--- src/rtl/conv_window_buffer.sv ---
// Sliding KxK window generator for a raster pixel stream.
// Line buffers feed the right-hand window column; the window flops drive window_data directly.
module conv_window_buffer #(
   parameter int KERNEL_SIZE = 5,
   parameter int DATA_WIDTH  = 16,
   parameter int IMG_WIDTH   = 28,
   parameter int IMG_HEIGHT  = 28
) (
   input  logic                                          clk,
   input  logic                                          reset,
   input  logic [DATA_WIDTH-1:0]                         pixel_in,
   input  logic                                          pixel_valid,
   output logic [KERNEL_SIZE*KERNEL_SIZE*DATA_WIDTH-1:0] window_data,
   output logic                                          window_valid,
   output logic [$clog2(IMG_HEIGHT)-1:0]                 out_row,
   output logic [$clog2(IMG_WIDTH)-1:0]                  out_col,
   output logic                                          frame_done
);

   localparam int K  = KERNEL_SIZE;
   localparam int DW = DATA_WIDTH;
   localparam int RW = $clog2(IMG_HEIGHT);
   localparam int CW = $clog2(IMG_WIDTH);

   typedef enum logic [1:0] {FILL, STREAM, DONE} state_t;

   state_t          state_q, state_d;
   logic [RW-1:0]   row_q, row_d;
   logic [CW-1:0]   col_q, col_d;
   logic [DW-1:0]   win_q [K*K];
   logic [DW-1:0]   win_d [K*K];
   logic            valid_q, valid_d;
   logic [RW-1:0]   out_row_q, out_row_d;
   logic [CW-1:0]   out_col_q, out_col_d;
   logic            done_q, done_d;

   logic [DW-1:0]   lb_mem [K-1][IMG_WIDTH];
   logic [DW-1:0]   tap [K];
   logic            last_col;

   // Vertical taps: oldest row first, the live pixel last.
   always_comb begin
      for (int r = 0; r < K-1; r++) tap[r] = lb_mem[r][col_q];
      tap[K-1] = pixel_in;
   end

   assign last_col = (col_q == CW'(IMG_WIDTH-1));

   always_comb begin
      state_d   = state_q;
      row_d     = row_q;
      col_d     = col_q;
      win_d     = win_q;
      valid_d   = 1'b0;
      out_row_d = out_row_q;
      out_col_d = out_col_q;
      done_d    = 1'b0;
      if (pixel_valid) begin
         for (int r = 0; r < K; r++) begin
            for (int c = 0; c < K-1; c++) win_d[r*K+c] = win_q[r*K+c+1];
            win_d[r*K+K-1] = tap[r];
         end
         if (row_q >= RW'(K-1) && col_q >= CW'(K-1)) begin
            valid_d   = 1'b1;
            out_row_d = row_q - RW'(K-1);
            out_col_d = col_q - CW'(K-1);
         end
         if (last_col) begin
            col_d = '0;
            row_d = row_q + 1'b1;
         end else begin
            col_d = col_q + 1'b1;
         end
         unique case (state_q)
            STREAM: begin
               if (last_col && row_q == RW'(IMG_HEIGHT-1)) begin
                  state_d = DONE;
                  row_d   = '0;
                  col_d   = '0;
                  done_d  = 1'b1;
               end
            end
            default: begin
               // DONE accepts pixel (0,0) of the next frame like FILL does
               if (last_col && row_q == RW'(K-2)) state_d = STREAM;
               else                               state_d = FILL;
            end
         endcase
      end else if (state_q == DONE) begin
         state_d = FILL;
      end
   end

   always_ff @(posedge clk) begin
      if (reset) begin
         state_q   <= FILL;
         row_q     <= '0;
         col_q     <= '0;
         win_q     <= '{default: '0};
         valid_q   <= 1'b0;
         out_row_q <= '0;
         out_col_q <= '0;
         done_q    <= 1'b0;
      end else begin
         state_q   <= state_d;
         row_q     <= row_d;
         col_q     <= col_d;
         win_q     <= win_d;
         valid_q   <= valid_d;
         out_row_q <= out_row_d;
         out_col_q <= out_col_d;
         done_q    <= done_d;
      end
   end

   // Storage only, never reset; each column slot rotates up one row.
   always_ff @(posedge clk) begin
      if (pixel_valid && !reset) begin
         for (int r = 0; r < K-2; r++) lb_mem[r][col_q] <= lb_mem[r+1][col_q];
         lb_mem[K-2][col_q] <= pixel_in;
      end
   end

   always_comb begin
      for (int i = 0; i < K*K; i++) window_data[i*DW +: DW] = win_q[i];
   end

   assign window_valid = valid_q;
   assign out_row      = out_row_q;
   assign out_col      = out_col_q;
   assign frame_done   = done_q;

endmodule

--- config.mk ---
export PLATFORM = asap7
export DESIGN_NAME = conv_window_buffer
export DESIGN_NICKNAME = d
export VERILOG_FILES = /design/src/rtl/conv_window_buffer.sv
export SDC_FILE = /design/constraint.sdc
export NUM_CORES = 2
export LEC_CHECK = 0
export BUFFER_PORTS_ARGS = -buffer_cell BUFx2_ASAP7_75t_R
export CAP_MARGIN = 20
export CORE_UTILIZATION = 56
export CORNER = BC
export DETAILED_ROUTE_END_ITERATION = 8
export GPL_TIMING_DRIVEN = 0
export PLACE_DENSITY = 0.78
export SLEW_MARGIN = 20
export SYNTH_ARGS = -nofsm -noshare
export SYNTH_HDL_FRONTEND = slang
export SYNTH_SLANG_ARGS = --single-unit
--- constraint.sdc ---
# times in ps, capacitances in fF
create_clock -name clk -period 270 [get_ports clk]
set_input_delay 13.5 -clock clk [delete_from_list [all_inputs] [get_ports clk]]
set_output_delay 13.5 -clock clk [all_outputs]
set_load 10 [all_outputs]
--- asap7_excerpts/config.mk ---
# Some lines of asap7/config.mk
# A value set with ?= is a default, which the design's own settings replace.
export DONT_USE_CELLS          = *x1p*_ASAP7* *xp*_ASAP7*
export DONT_USE_CELLS          += SDF* ICG*
export MIN_ROUTING_LAYER       ?= M2
export MIN_CLK_ROUTING_LAYER   ?= M4
export MAX_ROUTING_LAYER       ?= M7
--- asap7_excerpts/tech.lef ---
# Some lines of asap7/lef/asap7_tech_1x_201209.lef
LAYER M2
  TYPE ROUTING ;
  DIRECTION HORIZONTAL ;
  WIDTH 0.018 ;
  PITCH 0.045 0.036 ;
END M2
LAYER M3
  TYPE ROUTING ;
  DIRECTION VERTICAL ;
  PITCH 0.036 ;
  WIDTH 0.018 ;
END M3
LAYER M4
  TYPE ROUTING ;
  DIRECTION HORIZONTAL ;
  PITCH 0.048 ;
  WIDTH 0.024 ;
END M4
LAYER M5
  TYPE ROUTING ;
  DIRECTION VERTICAL ;
  PITCH 0.048 ;
  WIDTH 0.024 ;
END M5
LAYER M6
  TYPE ROUTING ;
  DIRECTION HORIZONTAL ;
  PITCH 0.064 ;
  WIDTH 0.032 ;
END M6
LAYER M7
  TYPE ROUTING ;
  DIRECTION VERTICAL ;
  PITCH 0.064 ;
  WIDTH 0.032 ;
  TYPE ROUTING ;
  DIRECTION VERTICAL ;
END M7
# Some lines of asap7/lef/asap7sc7p5t_28_R_1x_220121a.lef
SITE asap7sc7p5t
  CLASS CORE ;
  SIZE 0.054 BY 0.270 ;
END asap7sc7p5t
--- asap7_excerpts/setRC.tcl ---
# Some lines of asap7/setRC.tcl
# Resistance in kohm and capacitance in fF, per um of wire. Final timing uses extracted values instead.
set_layer_rc -layer M2 -resistance 4.62311E-02 -capacitance 1.84542E-01
set_layer_rc -layer M3 -resistance 3.63251E-02 -capacitance 1.53955E-01
set_layer_rc -layer M4 -resistance 2.03083E-02 -capacitance 1.89434E-01
set_layer_rc -layer M5 -resistance 1.93005E-02 -capacitance 1.71593E-01
set_layer_rc -layer M6 -resistance 1.18619E-02 -capacitance 1.76146E-01
set_layer_rc -layer M7 -resistance 1.25311E-02 -capacitance 1.47030E-01
set_wire_rc -signal -resistance 3.23151E-02 -capacitance 1.73323E-01
set_wire_rc -clock -resistance 5.13971E-02 -capacitance 1.44549E-01
--- asap7_excerpts/cells.lib ---
/* An excerpt, not the whole library; the values are those that the flow read. It holds, for a
   selection of cell families, the type with the most instances after synthesis. Some cells of the
   worst setup path after synthesis are included. Delay tables are given for some arcs of that path,
   cut to the rows and columns near its slews and loads. The other tables are samples, cut to their
   first index points. All files have the units and conditions of the first. Everything else is left
   out. */
/* asap7/lib/NLDM/asap7sc7p5t_AO_RVT_FF_nldm_211120.lib.gz */
library (asap7sc7p5t_AO_RVT_FF_nldm_211120) {
  delay_model : table_lookup;
  capacitive_load_unit (1,ff);
  leakage_power_unit : "1pW";
  time_unit : "1ps";
  voltage_unit : "1V";
  nom_temperature : 0;
  nom_voltage : 0.77;
  operating_conditions (PVT_0P77V_0C) {
    process : 1;
    temperature : 0;
    voltage : 0.77;
  }
  cell (AO21x1_ASAP7_75t_R) {
    area : 0.08748;
    leakage_power () {
      value : 82.0151;
    }
    pin (Y) {
      direction : output;
      function : "(A1 * A2) + (B)";
      max_capacitance : 46.08;
    }
    pin (A1) {
      direction : input;
      capacitance : 0.620008;
    }
    pin (A2) {
      direction : input;
      capacitance : 0.634173;
    }
    pin (B) {
      direction : input;
      capacitance : 0.634463;
    }
  }
}
/* asap7/lib/NLDM/asap7sc7p5t_INVBUF_RVT_FF_nldm_220122.lib.gz */
library (asap7sc7p5t_INVBUF_RVT_FF_nldm_211120) {
  lu_table_template (delay_template_7x7_x1) {
    variable_1 : input_net_transition;
    variable_2 : total_output_net_capacitance;
  }
  cell (BUFx12f_ASAP7_75t_R) {
    area : 0.26244;
    pin (Y) {
      direction : output;
      function : "A";
      max_capacitance : 368.64;
      timing () {
        related_pin : "A";
        timing_sense : positive_unate;
        timing_type : combinational;
        cell_fall (delay_template_7x7_x1) {
          index_1 ("10, 20, 40");
          index_2 ("5.76, 11.52, 23.04");
          values ( \
            "13.8548, 15.603, 18.5397", \
            "16.8647, 18.6264, 21.5805", \
            "21.2243, 23.0763, 26.1282" \
          );
        }
      }
    }
    pin (A) {
      direction : input;
      capacitance : 2.60175;
    }
  }
  cell (BUFx3_ASAP7_75t_R) {
    area : 0.08748;
    pin (Y) {
      direction : output;
      function : "A";
      max_capacitance : 92.16;
      timing () {
        related_pin : "A";
        timing_sense : positive_unate;
        timing_type : combinational;
        cell_fall (delay_template_7x7_x1) {
          index_1 ("5, 10, 20");
          index_2 ("2.88, 5.76, 11.52");
          values ( \
            "13.7857, 16.5021, 21.2998", \
            "15.4008, 18.1104, 22.91", \
            "18.4813, 21.196, 26.0084" \
          );
        }
      }
    }
    pin (A) {
      direction : input;
      capacitance : 0.693513;
    }
  }
  cell (INVx1_ASAP7_75t_R) {
    area : 0.04374;
    leakage_power () {
      value : 32.6162;
    }
    pin (Y) {
      direction : output;
      function : "!A";
      max_capacitance : 46.08;
    }
    pin (A) {
      direction : input;
      capacitance : 0.683716;
    }
  }
}
/* asap7/lib/NLDM/asap7sc7p5t_SIMPLE_RVT_FF_nldm_211120.lib.gz */
library (asap7sc7p5t_SIMPLE_RVT_FF_nldm_250407) {
  lu_table_template (delay_template_7x7) {
    variable_1 : input_net_transition;
    variable_2 : total_output_net_capacitance;
  }
  cell (AND2x2_ASAP7_75t_R) {
    area : 0.08748;
    pin (Y) {
      direction : output;
      function : "(A * B)";
      max_capacitance : 92.16;
      timing () {
        related_pin : "B";
        timing_sense : positive_unate;
        timing_type : combinational;
        cell_rise (delay_template_7x7) {
          index_1 ("5, 10");
          index_2 ("1.44, 2.88");
          values ( \
            "14.5526, 17.064", \
            "16.0074, 18.5079" \
          );
        }
      }
    }
    pin (A) {
      direction : input;
      capacitance : 0.565527;
    }
    pin (B) {
      direction : input;
      capacitance : 0.577011;
    }
  }
  cell (NOR2x1_ASAP7_75t_R) {
    area : 0.08748;
    cell_leakage_power : 45.8729;
    leakage_power () {
      value : 45.8729;
    }
    pin (Y) {
      direction : output;
      function : "(!A * !B)";
      max_capacitance : 46.08;
    }
    pin (A) {
      direction : input;
      capacitance : 1.08944;
    }
    pin (B) {
      direction : input;
      capacitance : 1.10419;
    }
  }
  cell (OR4x1_ASAP7_75t_R) {
    area : 0.10206;
    pin (Y) {
      direction : output;
      function : "(A) + (B) + (C) + (D)";
      max_capacitance : 46.08;
      timing () {
        related_pin : "D";
        timing_sense : positive_unate;
        timing_type : combinational;
        cell_fall (delay_template_7x7) {
          index_1 ("20, 40");
          index_2 ("1.44, 2.88");
          values ( \
            "30.6621, 35.3639", \
            "33.0999, 37.8695" \
          );
        }
      }
    }
    pin (A) {
      direction : input;
      capacitance : 0.65693;
    }
    pin (B) {
      direction : input;
      capacitance : 0.613645;
    }
    pin (C) {
      direction : input;
      capacitance : 0.612334;
    }
    pin (D) {
      direction : input;
      capacitance : 0.630443;
    }
  }
  cell (XOR2x2_ASAP7_75t_R) {
    area : 0.16038;
    pin (Y) {
      direction : output;
      function : "(A * !B) + (!A * B)";
      max_capacitance : 92.16;
      timing () {
        related_pin : "B";
        timing_sense : non_unate;
        timing_type : combinational;
        cell_rise (delay_template_7x7) {
          index_1 ("10, 20, 40");
          index_2 ("1.44, 2.88");
          values ( \
            "25.3921, 28.0178", \
            "28.3523, 30.9757", \
            "32.7811, 35.3928" \
          );
        }
      }
    }
    pin (A) {
      direction : input;
      capacitance : 0.995826;
    }
    pin (B) {
      direction : input;
      capacitance : 1.08174;
    }
  }
}
/* asap7/lib/NLDM/asap7sc7p5t_SEQ_RVT_FF_nldm_220123.lib */
library (asap7sc7p5t_SEQ_RVT_FF_nldm_220123) {
  lu_table_template (delay_template_7x7) {
    variable_1 : input_net_transition;
    variable_2 : total_output_net_capacitance;
  }
  power_lut_template (passive_power_template_7x1) {
    variable_1 : input_transition_time;
  }
  cell (DFFHQNx1_ASAP7_75t_R) {
    area : 0.2916;
    leakage_power () {
      value : 150.698;
    }
    pin (QN) {
      direction : output;
      function : "IQN";
      max_capacitance : 46.08;
      timing () {
        related_pin : "CLK";
        timing_sense : non_unate;
        timing_type : rising_edge;
        cell_fall (delay_template_7x7) {
          index_1 ("5, 10");
          index_2 ("0.72, 1.44");
          values ( \
            "32.221, 35.789", \
            "33.746, 37.3171" \
          );
        }
      }
    }
    pin (CLK) {
      direction : input;
      capacitance : 0.52201;
      internal_power () {
        when : "(!D * !QN)";
        fall_power (passive_power_template_7x1) {
          index_1 ("5, 10");
          values ( \
            "0.729938, 0.724046" \
          );
        }
      }
    }
    pin (D) {
      direction : input;
      capacitance : 0.62135;
    }
    ff (IQN,IQNN) {
      clocked_on : "CLK";
      next_state : "!D";
    }
  }
}
The excerpt's cells in the synthesized netlist.
Instances and area: DFFHQNx1 (number 2216, area 646.186 µm²); AO21x1 (number 1895, area 165.775 µm²); INVx1 (number 1281, area 56.031 µm²); NOR2x1 (number 1227, area 107.338 µm²); AND2x2 (number 631, area 55.200 µm²); BUFx3 (number 188, area 16.446 µm²); OR4x1 (number 68, area 6.940 µm²); BUFx12f (number 4, area 1.050 µm²); XOR2x2 (number 3, area 0.481 µm²); other types (21) (number 3977, area 381.005 µm²); all cells (number 11490, area 1436.451 µm²).

Slew, load and delay along the worst setup path after synthesis. No wires, ideal clock.

Kind: register to register. Launch clock arrival: 0.0 ps.

Arcs: DFFHQNx1 (arc CLK->QN, edge in and out rise->fall, input transition 0.0 ps, output load 1.33 fF, arc delay 33.7 ps); BUFx6f (arc A->Y, edge in and out fall->fall, input transition 16.7 ps, output load 8.54 fF, arc delay 18.4 ps); BUFx12f (arc A->Y, edge in and out fall->fall, input transition 10.9 ps, output load 10.05 fF, arc delay 15.4 ps); BUFx6f (arc A->Y, edge in and out fall->fall, input transition 8.7 ps, output load 7.64 fF, arc delay 15.4 ps); BUFx3 (arc A->Y, edge in and out fall->fall, input transition 9.9 ps, output load 10.37 fF, arc delay 21.9 ps); OR3x1 (arc C->Y, edge in and out fall->fall, input transition 20.1 ps, output load 0.58 fF, arc delay 21.8 ps); BUFx2 (arc A->Y, edge in and out fall->fall, input transition 8.3 ps, output load 6.35 fF, arc delay 21.2 ps); OR3x1 (arc C->Y, edge in and out fall->fall, input transition 18.7 ps, output load 4.65 fF, arc delay 33.5 ps); OR4x1 (arc D->Y, edge in and out fall->fall, input transition 27.5 ps, output load 1.68 fF, arc delay 32.4 ps); XOR2x2 (arc B->Y, edge in and out fall->rise, input transition 15.2 ps, output load 0.58 fF, arc delay 25.4 ps); AND2x2 (arc B->Y, edge in and out rise->rise, input transition 6.7 ps, output load 0.62 fF, arc delay 13.6 ps).

Arrival time: 252.7 ps. Data required time: 255.0 ps. Setup slack: 2.3 ps.

==> results.cfg <==
[timing]
setup_viol = 1860
rsz0062_at_grt = yes
period_minus_slack_ps = 336.6
drv_slew = 0
max_freq_mhz = 2971
hold_viol_final = 0
clock_skew_ps = 14.13
fin_crit_sh_pct = 124.6
tightestPinTransition_ps = 86.67
slew-limit-headroom_pct = 72.92
fin_ws_ps = -66.55

[die]
die_x_um = 52.65
fp.dieArea_um2 = 2772
die_y_um = 52.65
initial_utilization_pct = 56.23
io-pin-count = 431
fp.coreArea_um2 = 2555
num_rows = 187

[place]
port_buffers = 412
routabilityCongestion = 0.6467
dpl_cell_area_um2 = 1483
hpwl_um = 32600
dp.cells = 12470
pre_cts_ws_ps = -87.35

[routing]
drt-vias-per-instance = 8.608
wl_per_cell_um = 3.322
first_pass_iters = 6
dr_total_vias = 110200
drt_iter0_markers = 3025
routed_wirelength_um = 42520
drc = 0
antenna_left = 0

[setup_path]
cp_max_fo = 10
path_cells = BUFx6f > BUFx12f > BUFx6f > BUFx6f > BUFx4f > BUFx12f > OA211x2 > AO21x1 > AO21x1 > OR4x1 > OA211x2
end_kind = flip-flop
worstSetupPathType = flip-flop to flip-flop
critPathMaxStageDelay_ps = 44
slowest_stage = DFFHQNx1
worst-path-buf-inv = 6
path_common_cell = BUFx6f
required_ps = 350
cp.arrival_ps = 417
cp_top_family = buffers and inverters
crit_path_start_kind = flip-flop

[logic_synthesis]
postSynthCellCount = 11490
ys_types = 30
ys_ff_latch = 2216
syn_avg_cell_area_um2 = 0.1250
syn_area_um2 = 1436
synth_seq_area_share_pct = 44.98
yosys_warnings = 1
synth_fp_nets = 11510

[worst_hold_path]
hold_path.class = input pin to flip-flop

[grt]
grt_pass1_vias = 93660
grt_max_degree = 27
grtUsageTotal_pct = 17.50
grt_pass1_wl_um = 59110
globalRoute.totalOverflow = 0

[finish]
fin_cells = 12800
nets = 12160
final_core_util_pct = 61.35
drive_above_1_share_pct = 32.59
antenna_cells = 0
final_area_um2 = 1567
syn2layout_area_growth_pct = 9.102

[clock_network]
cts.reportedPaths.clkPinSlew_ps = 17
clockRootBuffer = BUFx16f
numCtsBuffers = 109
clk_latency_ps = 91
cts_tree = built
cts.sinks = 2216
htree_levels = 3
clk_path_buf_depth = 3

[pwr]
irDropWorstVdd_mv = 12.50
power_density_nw_per_um2 = 20130
p_leak_uw = 1.086
power.total_uw = 31550

[run]
max_cap_viol_count = 0

[run_status]
outcome = finished with violations
violations = setup timing
## what timing repair did
| action | 4_1_cts | 5_1_grt |
|---|---|---|
| cloned | 2 | 9 |
| pin swaps | 4 | 19 |
| endpoints found under the setup margin | 1862 | 1858 |
| hold buffers | 102 | 0 |
| setup buffers | 8 | 12 |
| hold endpoints to repair | 485 | 0 |
| resized for setup | 208 | 266 |
## sequential cells by signal, indices dropped and copies added, names as in the netlist
| name | cells |
|---|---|
| lb_mem | 1792 |
| window_data | 400 |
| col_q | 5 |
| out_col | 5 |
| out_row | 5 |
| row_q | 5 |
| state_q | 2 |
| frame_done | 1 |
| window_valid | 1 |
## cells in the mapped netlist
cell type  instances  share of area, %
OAI21x1           96              0.78
BUFx6f            18              0.18
AND3x1            58              0.35
NOR3x1             1             0.011
AND2x2           631               3.8
XOR2x2             3             0.033
NOR2x2             1             0.010
AOI21x1            8             0.065
AO32x1             6             0.049
BUFx2            845               4.3
OR2x2            106              0.65
INVx1           1281               3.9
OA211x2         1093               8.9
OA21x2           239               1.7
DFFHQNx1        2216                45
AND3x2             1            0.0071
AO221x1            2             0.020
BUFx4f            22              0.18
NOR2x1          1227               7.5
INVx3              1            0.0051
AND4x1            49              0.35
BUFx12f            4             0.073
OR3x1            279               1.7
NAND2x1         1102               6.7
AO21x1          1895                12
BUFx3            188               1.1
AO222x2           48              0.58
OR4x1             68              0.48
OR5x1              1            0.0081
INVx2              1            0.0041
## metrics by stage
stage	hold slack, ps	TNS, ps
6_report	20.23	-89630
4_1_cts	4.407	-72685
3_5_place_dp	43.33	-116265
3_3_place_gp	43.17	-115908
5_1_grt	15.45	-80936
2_1_floorplan	37.33	0
## where the power goes
| part | total, µW | switching [µW] | internal [µW] | leakage (µW) |
|---|---|---|---|---|
| combinational | 6500 | 3720 | 2780 | 0.703 |
| sequential | 14200 | 557 | 13600 | 0.323 |
| clock | 10800 | 4570 | 6280 | 0.0599 |
## cell usage in the layout (no fill, tap or decap), types with 2 or more instances in the layout
cell type and count:
OA21x2 239, NAND2x1 1101, AO221x1 2, XOR2x2 3, AND4x1 21, AND3x4 2
BUFx12 17, CKINVDCx16 2, BUFx12f 30, DFFHQNx1 2216, AO21x1 1895, INVx1 1281
OR2x2 105, BUFx16f 9, AO32x1 6, AND2x2 628, BUFx2 1202, BUFx24 105
OR3x1 279, INVx8 2, NOR2x2 7, OA211x2 1093, INVx6 2, AND4x2 28
AO222x2 48, BUFx4f 107, AND3x1 57, AOI21x1 8, INVx3 21, OR4x1 65
INVx5 9, OAI21x1 96, AND2x4 3, OR4x2 3, BUFx3 243, BUFx4 3
BUFx6f 72, NOR2x1 1221
## tightest hold or removal path, cell delays in order
cell and delay, ps:
BUFx2 10, BUFx2 22, BUFx2 35, OR3x1 18, INVx1 5, AO21x1 12
## final cells by class
cell class / count / area [µm²]
Multi-Input combinational cell: 6914 / 651.2
Clock inverter: 37 / 4.374
Buffer: 1076 / 95.79
Clock buffer: 167 / 56.19
Fill cell: 12820 / 987.5
Tap cell: 563 / 16.42
Sequential cell: 2216 / 646.2
Inverter: 1283 / 56.24
Timing Repair Buffer: 545 / 40.84
## final timing paths
path | from | end | slack [ps] | cells after the start
min reg2reg | lb_mem[3][275]$_DFFE_PP_ | lb_mem[3][275]$_DFFE_PP_ | 45 | 2
max reg2reg | col_q[1]$_SDFFE_PP0P_ | window_data[69]$_SDFFE_PP0P_ | -67 | 11
max | col_q[1]$_SDFFE_PP0P_ | window_data[69]$_SDFFE_PP0P_ | -67 | 11
min | reset | window_data[306]$_SDFFE_PP0P_ | 20 | 6
## layer usage
| layer | share of wire (%) | wire length, µm | track usage, % |
|---|---|---|---|
| M5 | 4.2 | 1790 | 4.738 |
| M3 | 48 | 20400 | 35.93 |
| M6 | 0.071 | 30 | 0.008856 |
| M2 | 32 | 13410 | 38.86 |
| M4 | 16 | 6886 | 6.024 |
| M7 | 0.014 | 6 | 0.02772 |
## kinds of logic (layout without fill, tap and decap cells)
family | count (synthesis) | in the layout | share of synthesized area, %
simple gates | 3524 | 3524 | 21.59
xor+xnor | 3 | 3 | 0.03350
flops | 2216 | 2216 | 44.98
compound gates | 3387 | 3387 | 23.61
buf+inv | 2360 | 3108 | 9.778
(Power assumes the default switching activity.)
